===== src/rtl/fetch_unit.sv =====
// Instruction fetch: PC register, one-cycle memory read, small
// {pc,insn} buffer toward decode, redirect flush with misalign pulse.
// Ports: clk, rst (async low); redirect_valid_i/redirect_pc_i;
// insn_ready_i; mem_data_i in, mem_addr_o/mem_read_en_o out;
// insn_valid_o/insn_o/insn_pc_o head of buffer; misaligned_o pulse.
module fetch_unit #(
  parameter int AWIDTH = 32,
  parameter int DWIDTH = 32,
  parameter logic [AWIDTH-1:0] BASE_ADDR = 32'h01000000,
  parameter int FIFO_DEPTH = 2
) (
  input  logic              clk,
  input  logic              rst,
  input  logic              redirect_valid_i,
  input  logic [AWIDTH-1:0] redirect_pc_i,
  input  logic              insn_ready_i,
  input  logic [DWIDTH-1:0] mem_data_i,
  output logic [AWIDTH-1:0] mem_addr_o,
  output logic              mem_read_en_o,
  output logic              insn_valid_o,
  output logic [DWIDTH-1:0] insn_o,
  output logic [AWIDTH-1:0] insn_pc_o,
  output logic              misaligned_o
);

  localparam int PW = $clog2(FIFO_DEPTH);
  localparam int CW = $clog2(FIFO_DEPTH + 1);
  localparam logic [CW-1:0] DEPTH_C = CW'(FIFO_DEPTH);

  typedef struct packed {
    logic [AWIDTH-1:0] pc;
    logic [DWIDTH-1:0] insn;
  } entry_t;

  entry_t          fifo_q [FIFO_DEPTH];
  entry_t          fifo_d [FIFO_DEPTH];
  logic [AWIDTH-1:0] pc_q, pc_d;
  logic [CW-1:0]   count_q, count_d;
  logic [PW-1:0]   rd_ptr_q, rd_ptr_d;
  logic [PW-1:0]   wr_ptr_q, wr_ptr_d;
  logic            mis_q, mis_d;

  logic pop;
  logic push_ok;
  logic rd_en;
  entry_t head;

  assign head          = fifo_q[rd_ptr_q];
  assign insn_valid_o  = (count_q != '0);
  assign pop           = insn_valid_o && insn_ready_i;
  assign push_ok       = (count_q < DEPTH_C) || pop;
  // count is already 0 during reset, so the reset level gates the read.
  assign rd_en         = push_ok && !redirect_valid_i && rst;
  assign mem_read_en_o = rd_en;
  assign mem_addr_o    = pc_q;
  assign insn_o        = insn_valid_o ? head.insn : '0;
  assign insn_pc_o     = insn_valid_o ? head.pc : '0;
  assign misaligned_o  = mis_q;

  always_comb begin
    pc_d     = pc_q;
    count_d  = count_q;
    rd_ptr_d = rd_ptr_q;
    wr_ptr_d = wr_ptr_q;
    fifo_d   = fifo_q;
    mis_d    = 1'b0;
    unique case (1'b1)
      redirect_valid_i: begin
        pc_d     = {redirect_pc_i[AWIDTH-1:2], 2'b00};
        count_d  = '0;
        rd_ptr_d = '0;
        wr_ptr_d = '0;
        mis_d    = |redirect_pc_i[1:0];
      end
      default: begin
        if (rd_en) begin
          fifo_d[wr_ptr_q] = '{pc: pc_q, insn: mem_data_i};
          wr_ptr_d = wr_ptr_q + PW'(1);
          pc_d     = pc_q + AWIDTH'(4);
        end
        if (pop) begin
          rd_ptr_d = rd_ptr_q + PW'(1);
        end
        count_d = count_q + CW'(rd_en) - CW'(pop);
      end
    endcase
  end

  always_ff @(posedge clk or negedge rst) begin
    if (!rst) begin
      pc_q     <= BASE_ADDR;
      count_q  <= '0;
      rd_ptr_q <= '0;
      wr_ptr_q <= '0;
      mis_q    <= 1'b0;
      for (int i = 0; i < FIFO_DEPTH; i++) begin
        fifo_q[i] <= '0;
      end
    end else begin
      pc_q     <= pc_d;
      count_q  <= count_d;
      rd_ptr_q <= rd_ptr_d;
      wr_ptr_q <= wr_ptr_d;
      mis_q    <= mis_d;
      fifo_q   <= fifo_d;
    end
  end

endmodule


===== config.mk =====
export PLATFORM = asap7
export DESIGN_NAME = fetch_unit
export DESIGN_NICKNAME = d
export VERILOG_FILES = /design/src/rtl/fetch_unit.sv
export SDC_FILE = /design/constraint.sdc
export NUM_CORES = 1
export LEC_CHECK = 0
export ABC_CLOCK_PERIOD_IN_PS = 220
export BUFFER_PORTS_ARGS = -buffer_cell BUFx2_ASAP7_75t_R
export CAP_MARGIN = 10
export CORE_MARGIN = 1
export CORE_UTILIZATION = 40
export CORNER = BC
export CTS_CLUSTER_SIZE = 30
export DETAILED_ROUTE_END_ITERATION = 8
export GPL_TIMING_DRIVEN = 0
export SYNTH_ARGS = -nofsm -noshare
export SYNTH_HDL_FRONTEND = slang
export SYNTH_SLANG_ARGS = --single-unit

===== constraint.sdc =====
# times in ps, capacitances in fF
create_clock -name clk -period 220 [get_ports clk]
set_input_delay 22 -clock clk [delete_from_list [all_inputs] [get_ports clk]]
set_output_delay 22 -clock clk [all_outputs]
set_load 5 [all_outputs]

==> qor.yml, run 1 <==
clk_latency_ps: 64
yosysWarnings: 1
fin_crit_sh: 1.057
grt_pass1_vias: 9733
dieHeight_um: 19.77
synth_area_leaders: "DFFASRHQNx1 48%, NAND2x1 11%, OA21x2 8.4%"
setup_violations: 62
p_switching_mw: 1.270
path_class: "reg2out"
crit_path_end_kind: "output port"
syn_avg_cell_area_um2: 0.1422
ys_ff_latch: 159
rows: 65
post-route-drc-count: 0
wl_um: 3319
setup_ws_ps: -12.57
drt_iter0_drc: 201
slew_viol_final: 0
root_buffer: "BUFx4"
synth_area_leader_cell: "DFFASRHQNx1"
die_w_um: 19.77
top_layer: "M5"
synth_most_common_cell: "NAND2x1"
via_per_inst: 6.584
async_flop_share: 1.000
relSlewSlack: 0.4808
drv_cap: 0
ant_nets: 0
netlist.area_leader.share: 0.4774
m2_length_um: 1271
irDropWorstVdd_mv: 6.738
dr_wl_m4_um: 303
timing.final.crit_period_ps: 232.6
start_util: 0.4061
status: "finished, violations left"
pre_cts_ws_ps: -61.09
cts_tree: "done"
grtUsageTotal: 0.1045
power_density_nw_per_um2: 22630
antennaDiodeCount: 0
tns_ps: -505.8
hpwl_um: 2259
timing.fmax_mhz: 4300
fillers: 1705
cts_buffers: 17
required_ps: 198
nets: 1503
ys_top_cells_by_count: "161 x NAND2x1, 159 x DFFASRHQNx1, 104 x OA21x2"
rsz0062_at_grt: "yes"
io_pins: 167
vias: 10380
synth_area_um2: 126.2
seq_power_share: 0.374
finClkSkew_ps: 3.931
drive_above_1_share: 0.5007
post-route-util: 0.5637
violations: "negative setup slack"
clock_path_buffers: 2
htree_levels: 4
swShare: 0.3202
wl_m3_um: 1642
gp_congestion: 0.5342
worstMarginPinSlew_ps: 166.2
avgRoutedWirePerCell_um: 2.106
cts.clk_slew.worst_paths_ps: 12
total_power_mw: 3.966
synth_top_flop_cell: "DFFASRHQNx1"
min_path_cells: 3
die_area_um2: 390.7
power.share.clock: 0.270
port_buffers: 160
synthToLayoutAreaGrowth_pct: 38.79
clock_sinks: 159
synth_cells: 888
grt_max_degree: 64
cell_internal_pwr_mw: 2.696
cp-start-kind: "flip-flop"
yosysUniqueCellTypes: 35
grt_overflow: 0
arrival_ps: 211
p_leak_nw: 95.53
hold_class: "in2reg"
grt_pass1_wl_um: 5111
ys_seq_area_frac: 0.4774
pwr-share-comb: 0.356
core-area_um2: 310.8
finalHoldViolations: 0
ff2ff_path_depth: 6
cp_max_fo: 6
first_pass_iters: 4
-- per-layer routing --
metal	vias to the layer above	global-route usage
M5	0	0.02360
M1	3872	-
M2	5827	0.2398
M3	576	0.2168
M6	0	0
M4	101	0.02933
M7	-	0
-- state kept, by name, summed over array words and instances (netlist names) --
signal and cells:
wr_ptr_q 1, rd_ptr_q 1, fifo_q 124, mem_addr_o 30, misaligned_o 1, count_q 2
-- layout by cell type, fill, tap and decap left out, types with 4 or more instances in the layout --
cell type	Yosys	layout
AND2x2	49	49
AND3x1	6	6
AO21x1	46	46
AO22x1	6	6
AO31x2	6	6
BUFx10	0	16
BUFx12	0	5
BUFx12f	0	6
BUFx2	62	328
BUFx3	12	41
BUFx4f	2	26
BUFx6f	2	41
DFFASRHQNx1	159	159
INVx1	100	100
INVx4	0	4
NAND2x1	161	161
NOR2x1	5	5
OA211x2	64	64
OA21x2	104	104
OAI21x1	18	18
OR2x2	12	12
OR3x1	19	19
OR4x1	18	18
OR5x1	12	12
TIEHIx1	1	159
TIELOx1	1	4
XNOR2x2	5	5
-- what timing repair did --
item,CTS,global route
gates resized for setup,189,12
setup buffers,4,9
endpoints found under the setup margin,68,192
hold buffers,187,1
pin swaps,4,3
endpoints found under the hold margin,142,34
gates cloned,5,0
-- cells by family after synthesis --
kind of cell	share of synthesized area
flip-flops	0.4774
AND/OR/NAND/NOR	0.2065
other	0.0006929
XOR/XNOR	0.009123
AO/OA/AOI/OAI	0.2234
buffers and inverters	0.08292
-- metrics by stage --
stage / hold slack (ps) / std cells / area [um^2]
finish: 1.606 / 1576 / 175.2
global placement: 35.54 / 1339 / 148.7
detailed placement: 34.87 / 1341 / 149.4
CTS: 0.4464 / 1567 / 174.0
floorplan: -3.792 / 1049 / 133.3
global route: 0.3917 / 1576 / 175.2
-- final cells by class --
type | count | area [um^2] | area share
Clock inverter | 6 | 0.5249 | 0.002996
Inverter | 100 | 4.374 | 0.02496
Buffer | 78 | 8.019 | 0.04576
Tie cell | 163 | 7.130 | 0.04069
Clock buffer | 24 | 4.884 | 0.02787
Timing Repair Buffer | 367 | 30.81 | 0.1758
Sequential cell | 159 | 60.27 | 0.3440
Multi-Input combinational cell | 549 | 55.42 | 0.3163
Tap cell | 130 | 3.791 | 0.02163
-- path summary, 6_finish.rpt --
path	startpoint	endpoint	slack [ps]
max	rd_ptr_q	insn_pc_o[21]	-13
min	redirect_valid_i	count_q[1]	2
max reg2reg	mem_addr_o[5]	mem_addr_o[20]	4
min reg2reg	fifo_q[20]	fifo_q[20]	47
max in group asynchronous	rst	mem_addr_o[24]	138
min in group asynchronous	rst	fifo_q[92]	2
-- worst max-delay path: stages (launching register included) --
cell and delay [ps]:
DFFASRHQNx1 47, BUFx6f 21, BUFx12f 16, BUFx12f 16
OA211x2 24, BUFx6f 16
-- power by group through the flow --
| stage | registers (mW) | clock network, mW | logic, mW |
|---|---|---|---|
| CTS | 1.48 | 1.08 | 1.39 |
| global route | 1.50 | 1.12 | 1.47 |
| finish | 1.48 | 1.07 | 1.41 |
| detailed placement | 1.51 | 0 | 1.20 |
| floorplan | 1.49 | 0 | 0.955 |
| global placement | 1.51 | 0 | 1.19 |
(Power assumes the default switching activity.)
==> run 2, diff against run 1 <==
--- a/config.mk
+++ b/config.mk
@@ -14,6 +14,7 @@
 export CTS_CLUSTER_SIZE = 30
 export DETAILED_ROUTE_END_ITERATION = 8
 export GPL_TIMING_DRIVEN = 0
+export SETUP_SLACK_MARGIN = 2.0
 export SYNTH_ARGS = -nofsm -noshare
 export SYNTH_HDL_FRONTEND = slang
 export SYNTH_SLANG_ARGS = --single-unit
==> run 2 against run 1 <==
The flow still finishes with violations (negative setup slack). Final area grew 0.54%. Register-to-register slack is essentially flat. Critical path depth is the same. Global-route usage is essentially flat. Clock skew is essentially flat. Maximum frequency shrank 0.19%. Total power grew 0.30%. Critical endpoint unchanged. Largest cell class unchanged.
==> qor.yml, run 2 (synthesis gave the netlist of run 1 again) <==
fin_crit_sh: 1.059  # was 1.057
drt_iter0_drc: 170  # was 201
grt_busiest_layer: "M2"  # unchanged
cp_max_fo: 6  # unchanged
cp-start-kind: "flip-flop"  # unchanged
whs_ps: 1.714  # was 1.606 ps
avgRoutedWirePerCell_um: 2.124  # was 2.106 um
worstMarginPinSlew_ps: 167.1  # was 166.2 ps
grt_max_degree: 64  # unchanged
timing.final.crit_period_ps: 233.0  # was 232.6 ps
start_util: 0.4061  # unchanged
gp_congestion: 0.5342  # unchanged
die_w_um: 19.77  # unchanged
setup_violations: 62  # unchanged
fillers: 1712  # was 1705
post-route-drc-count: 0  # unchanged
grtUsagem2: 0.2406  # was 0.2398
p_leak_nw: 96.71  # was 95.53 nW
clock_sinks: 159  # unchanged
via_per_inst: 6.579  # was 6.584
rsz0062_at_grt: "yes"  # unchanged
first_pass_iters: 4  # unchanged
timing.fmax_mhz: 4292  # was 4300 MHz
antennaDiodeCount: 0  # unchanged
path_class: "reg2out"  # unchanged
violations: "negative setup slack"  # unchanged
tns_ps: -524.0  # was -505.8 ps
core-area_um2: 310.8  # unchanged
cts_buffers: 17  # unchanged
hpwl_um: 2259  # unchanged
finalHoldViolations: 0  # unchanged
arrival_ps: 211  # about the same
finClkSkew_ps: 3.941  # was 3.931 ps
layout_common_cells: "314 x BUFx2, 161 x NAND2x1, 159 x DFFASRHQNx1, 159 x TIEHIx1, 104 x OA21x2"  # was 328 x BUFx2, 161 x NAND2x1, 159 x DFFASRHQNx1, 159 x TIEHIx1, 104 x OA21x2
multi_input_area_um2: 55.42  # unchanged
wl_um: 3356  # was 3319 um
status: "finished, violations left"  # unchanged
nets: 1507  # was 1503
use_m3: 0.2162  # was 0.2168
dieHeight_um: 19.77  # unchanged
synthToLayoutAreaGrowth_pct: 39.54  # was 38.79%
port_buffers: 160  # unchanged
layout_commonest_cell: "BUFx2"  # unchanged
top_register: "fifo_q"  # unchanged
clock_path_buffers: 2  # unchanged
drive_above_1_share: 0.5021  # was 0.5007
ant_nets: 0  # unchanged
htree_levels: 4  # unchanged
io_pins: 167  # unchanged
largest_reg_flops: 124  # unchanged
grt_pass1_wl_um: 5109  # was 5111 um
die_area_um2: 390.7  # unchanged
rows: 65  # unchanged
cts.clk_slew.worst_paths_ps: 13  # was 12 ps
power_density_nw_per_um2: 22580  # was 22630 nW/um^2
grtUsageTotal: 0.1044  # was 0.1045
regArea_um2: 60.27  # unchanged
clk_latency_ps: 64  # about the same
vias: 10400  # was 10380
crit_path_end_kind: "output port"  # unchanged
grt_pass1_vias: 9732  # was 9733
slew_viol_final: 0  # unchanged
irDropWorstVdd_mv: 6.850  # was 6.738 mV
hold_class: "in2reg"  # unchanged
required_ps: 198  # about the same
relSlewSlack: 0.4780  # was 0.4808
use_m4: 0.02913  # was 0.02933
grt_overflow: 0  # unchanged
setup_ws_ps: -13.02  # was -12.57 ps
drv_cap: 0  # unchanged
cts_tree: "done"  # unchanged
root_buffer: "BUFx4"  # unchanged
## run 2: cell types whose count changed in the layout (fill, tap and decap cells not counted), sizes merged
cell and delta:
BUF +4
## run 2: power breakdown
| part | switching [mW] | total, mW | internal, mW |
|---|---|---|---|
| combinational | 0.687 | 1.42 | 0.736 |
| sequential | 0.152 | 1.48 | 1.33 |
| clock | 0.435 | 1.07 | 0.638 |
| total | 1.27 | 3.98 | 2.70 |
## run 2: what timing repair did
item | 4_1_cts | 5_1_grt
pin swaps | 4 | 4
hold buffers | 188 | 0
resized for setup | 191 | 36
endpoints found under the hold margin | 142 | 0
setup endpoints to repair | 123 | 200
cloned | 5 | 1
setup buffers | 6 | 9
## run 2: final timing paths
path | startpoint | cells after the start | slack (ps) | to
max in group asynchronous | rst | 5 | 147 | mem_addr_o[24]
worst min register to register | fifo_q[20] | 2 | 48 | fifo_q[20]
worst max register to register | mem_addr_o[3] | 6 | 5 | mem_addr_o[20]
worst max-delay path | rd_ptr_q | 5 | -13 | insn_pc_o[21]
min in group asynchronous | rst | 5 | 13 | fifo_q[92]
worst min-delay path | redirect_valid_i | 3 | 2 | count_q[1]
## run 2: layout make-up
cell class / count / share of cell area
Sequential cell: 159 / 0.3421
Multi-Input combinational cell: 549 / 0.3146
Timing Repair Buffer: 371 / 0.1774
Buffer: 78 / 0.04833
Tie cell: 163 / 0.04047
Clock buffer: 24 / 0.02772
Inverter: 100 / 0.02483
Tap cell: 130 / 0.02152
Clock inverter: 6 / 0.002979
## run 2: through the flow
stage	cells	util	total power [mW]	worst slack (ps)	area, um^2
6_report	1580	0.5667	3.978	-13.02	176.2
3_3_place_gp	1339	0.4785	2.706	-258.7	148.7
4_1_cts	1570	0.5607	3.963	-12.19	174.3
5_1_grt	1580	0.5667	4.093	-21.71	176.2
3_5_place_dp	1341	0.4807	2.705	-61.09	149.4
2_1_floorplan	1049	-	2.445	27.09	133.3
## run 2: worst max-delay path, stage by stage, from the launching register on
cell,delay [ps]
DFFASRHQNx1,47
BUFx6f,21
BUFx12f,16
BUFx12f,16
OA211x2,24
BUFx6f,16
## run 2: per-layer routing
metal | vias up | routed length, um
M2 | 5814 | 1286
M3 | 603 | 1661
M1 | 3880 | -
M6 | 0 | 0
M5 | 0 | 99
M7 | - | 0
M4 | 98 | 308
==> run 3, diff against run 2 <==
--- a/config.mk
+++ b/config.mk
@@ -18,3 +18,4 @@
 export SYNTH_ARGS = -nofsm -noshare
 export SYNTH_HDL_FRONTEND = slang
 export SYNTH_SLANG_ARGS = --single-unit
+export TNS_END_PERCENT = 20
==> run 3 against run 2 <==
The run still ends with negative setup slack unresolved. Via count fell by 0.80%. Cell count fell by 0.70%. Worst setup slack improved by 0.56 ps.
==> qor.yml, run 3 (synthesis gave the netlist of run 1 again) <==
layout_common_cells: "313 x BUFx2, 161 x NAND2x1, 159 x DFFASRHQNx1, 159 x TIEHIx1, 104 x OA21x2"  # was 314 x BUFx2, 161 x NAND2x1, 159 x DFFASRHQNx1, 159 x TIEHIx1, 104 x OA21x2
required_ps: 198  # about the same
hold_path.startpoint: "redirect_valid_i"  # unchanged
wl_um: 3300  # was 3356 um
fillers: 1715  # was 1712
post-route-util: 0.5632  # was 0.5667
grt_pass1_vias: 9727  # was 9732
total_power_mw: 3.963  # was 3.978 mW
fin_crit_sh: 1.057  # was 1.059
arrival_ps: 210  # was 211 ps
hpwl_um: 2259  # unchanged
irDropWorstVdd_mv: 6.878  # was 6.850 mV
dieHeight_um: 19.77  # unchanged
synthToLayoutAreaGrowth_pct: 38.68  # was 39.54%
dr_wl_m4_um: 303  # was 308 um
clock_path_buffers: 2  # unchanged
cts_buffers: 17  # unchanged
pre_cts_ws_ps: -61.09  # unchanged
rows: 65  # unchanged
timing.fmax_mhz: 4302  # was 4292 MHz
tns_ps: -491.7  # was -524.0 ps
start_util: 0.4061  # unchanged
clk_latency_ps: 64  # about the same
cts_tree: "done"  # unchanged
rsz0062_at_grt: "yes"  # unchanged
use_m4: 0.02923  # was 0.02913
r2r-start: "mem_addr_o[5]"  # was mem_addr_o[3]
ant_nets: 0  # unchanged
drv_cap: 0  # unchanged
relSlewSlack: 0.4778  # was 0.4780
antennaDiodeCount: 0  # unchanged
hold_class: "in2reg"  # unchanged
finClkSkew_ps: 3.893  # was 3.941 ps
post-route-drc-count: 0  # unchanged
avgRoutedWirePerCell_um: 2.103  # was 2.124 um
m2_length_um: 1253  # was 1286 um
grtUsageTotal: 0.1042  # was 0.1044
use_m3: 0.2159  # was 0.2162
power_density_nw_per_um2: 22630  # was 22580 nW/um^2
layout_commonest_cell: "BUFx2"  # unchanged
slew_viol_final: 0  # unchanged
vias: 10310  # was 10400
grt_pass1_wl_um: 5100  # was 5109 um
worstMarginPinSlew_ps: 167.1  # about the same
die_area_um2: 390.7  # unchanged
core-area_um2: 310.8  # unchanged
htree_levels: 4  # unchanged
grt_busiest_layer: "M2"  # unchanged
status: "finished, violations left"  # unchanged
grtUsagem2: 0.2397  # was 0.2406
setup_ws_ps: -12.46  # was -13.02 ps
grt_overflow: 0  # unchanged
first_pass_iters: 4  # unchanged
gp_congestion: 0.5342  # unchanged
path_class: "reg2out"  # unchanged
violations: "negative setup slack"  # unchanged
clock_sinks: 159  # unchanged
die_w_um: 19.77  # unchanged
nets: 1496  # was 1507
top_register: "fifo_q"  # unchanged
finalHoldViolations: 0  # unchanged
io_pins: 167  # unchanged
via_per_inst: 6.572  # was 6.579
root_buffer: "BUFx4"  # unchanged
crit_path_start: "rd_ptr_q"  # unchanged
setup_violations: 63  # was 62
drt_iter0_drc: 167  # was 170
cp_max_fo: 6  # unchanged
port_buffers: 160  # unchanged
grt_max_degree: 64  # unchanged
wl_m3_um: 1643  # was 1661 um
timing.final.crit_period_ps: 232.5  # was 233.0 ps
cts.clk_slew.worst_paths_ps: 12  # was 13 ps
crit_path_end_kind: "output port"  # unchanged
p_leak_nw: 95.75  # was 96.71 nW
largest_reg_flops: 124  # unchanged
drive_above_1_share: 0.4983  # was 0.5021
whs_ps: 2.035  # was 1.714 ps
cp-start-kind: "flip-flop"  # unchanged
[run 3: cell count changes in the layout (fill, tap and decap cells not counted)]
cell | before | now
BUFx12f | 6 | 5
BUFx2 | 314 | 313
BUFx8 | 3 | 2
BUFx3 | 51 | 41
BUFx6f | 44 | 46
[run 3: area by class of cell]
| class | instances | area [um^2] | share of cell area |
|---|---|---|---|
| Sequential cell | 159 | 60.27 | 0.3443 |
| Multi-Input combinational cell | 549 | 55.42 | 0.3165 |
| Timing Repair Buffer | 360 | 30.20 | 0.1725 |
| Buffer | 78 | 8.486 | 0.04847 |
| Tie cell | 163 | 7.130 | 0.04072 |
| Clock buffer | 24 | 4.884 | 0.02790 |
| Inverter | 100 | 4.374 | 0.02498 |
| Tap cell | 130 | 3.791 | 0.02165 |
| Clock inverter | 6 | 0.5249 | 0.002998 |
[run 3: power breakdown]
part	internal, mW	switching [mW]
Sequential	1.33	0.153
Clock	0.638	0.435
Combinational	0.725	0.681
Total	2.69	1.27
[run 3: worst max-delay path, cell delays in order, from the launching register on]
cell and delay (ps):
DFFASRHQNx1 47, BUFx6f 21, BUFx12f 16, BUFx12f 16
OA211x2 24, BUFx6f 16
[run 3: metal layers]
layer	vias up	share of wire
M7	-	0
M6	0	0
M5	0	0.030
M4	103	0.092
M3	567	0.50
M2	5784	0.38
M1	3858	-
[run 3: per-stage QoR]
| step | cell area (um^2) | instances |
|---|---|---|
| 2_1_floorplan | 133.3 | 1049 |
| 3_3_place_gp | 148.7 | 1339 |
| 3_5_place_dp | 149.4 | 1341 |
| 4_1_cts | 174.0 | 1566 |
| 5_1_grt | 175.1 | 1569 |
| 6_report | 175.1 | 1569 |
[run 3: final timing paths]
| check | slack, ps | cells after the start | to |
|---|---|---|---|
| min in group asynchronous | 4 | 5 | fifo_q[92] |
| max | -12 | 5 | insn_pc_o[21] |
| max reg2reg | 2 | 6 | mem_addr_o[20] |
| max in group asynchronous | 135 | 5 | mem_addr_o[24] |
| min reg2reg | 48 | 2 | fifo_q[20] |
| min | 2 | 3 | count_q[1] |
[run 3: repair_timing]
item	in CTS	in global routing
hold buffers	188	0
endpoints found under the hold margin	142	0
pin swaps	2	12
resized for setup	191	36
cloned	4	0
setup buffers	3	3
setup endpoints to repair	123	200
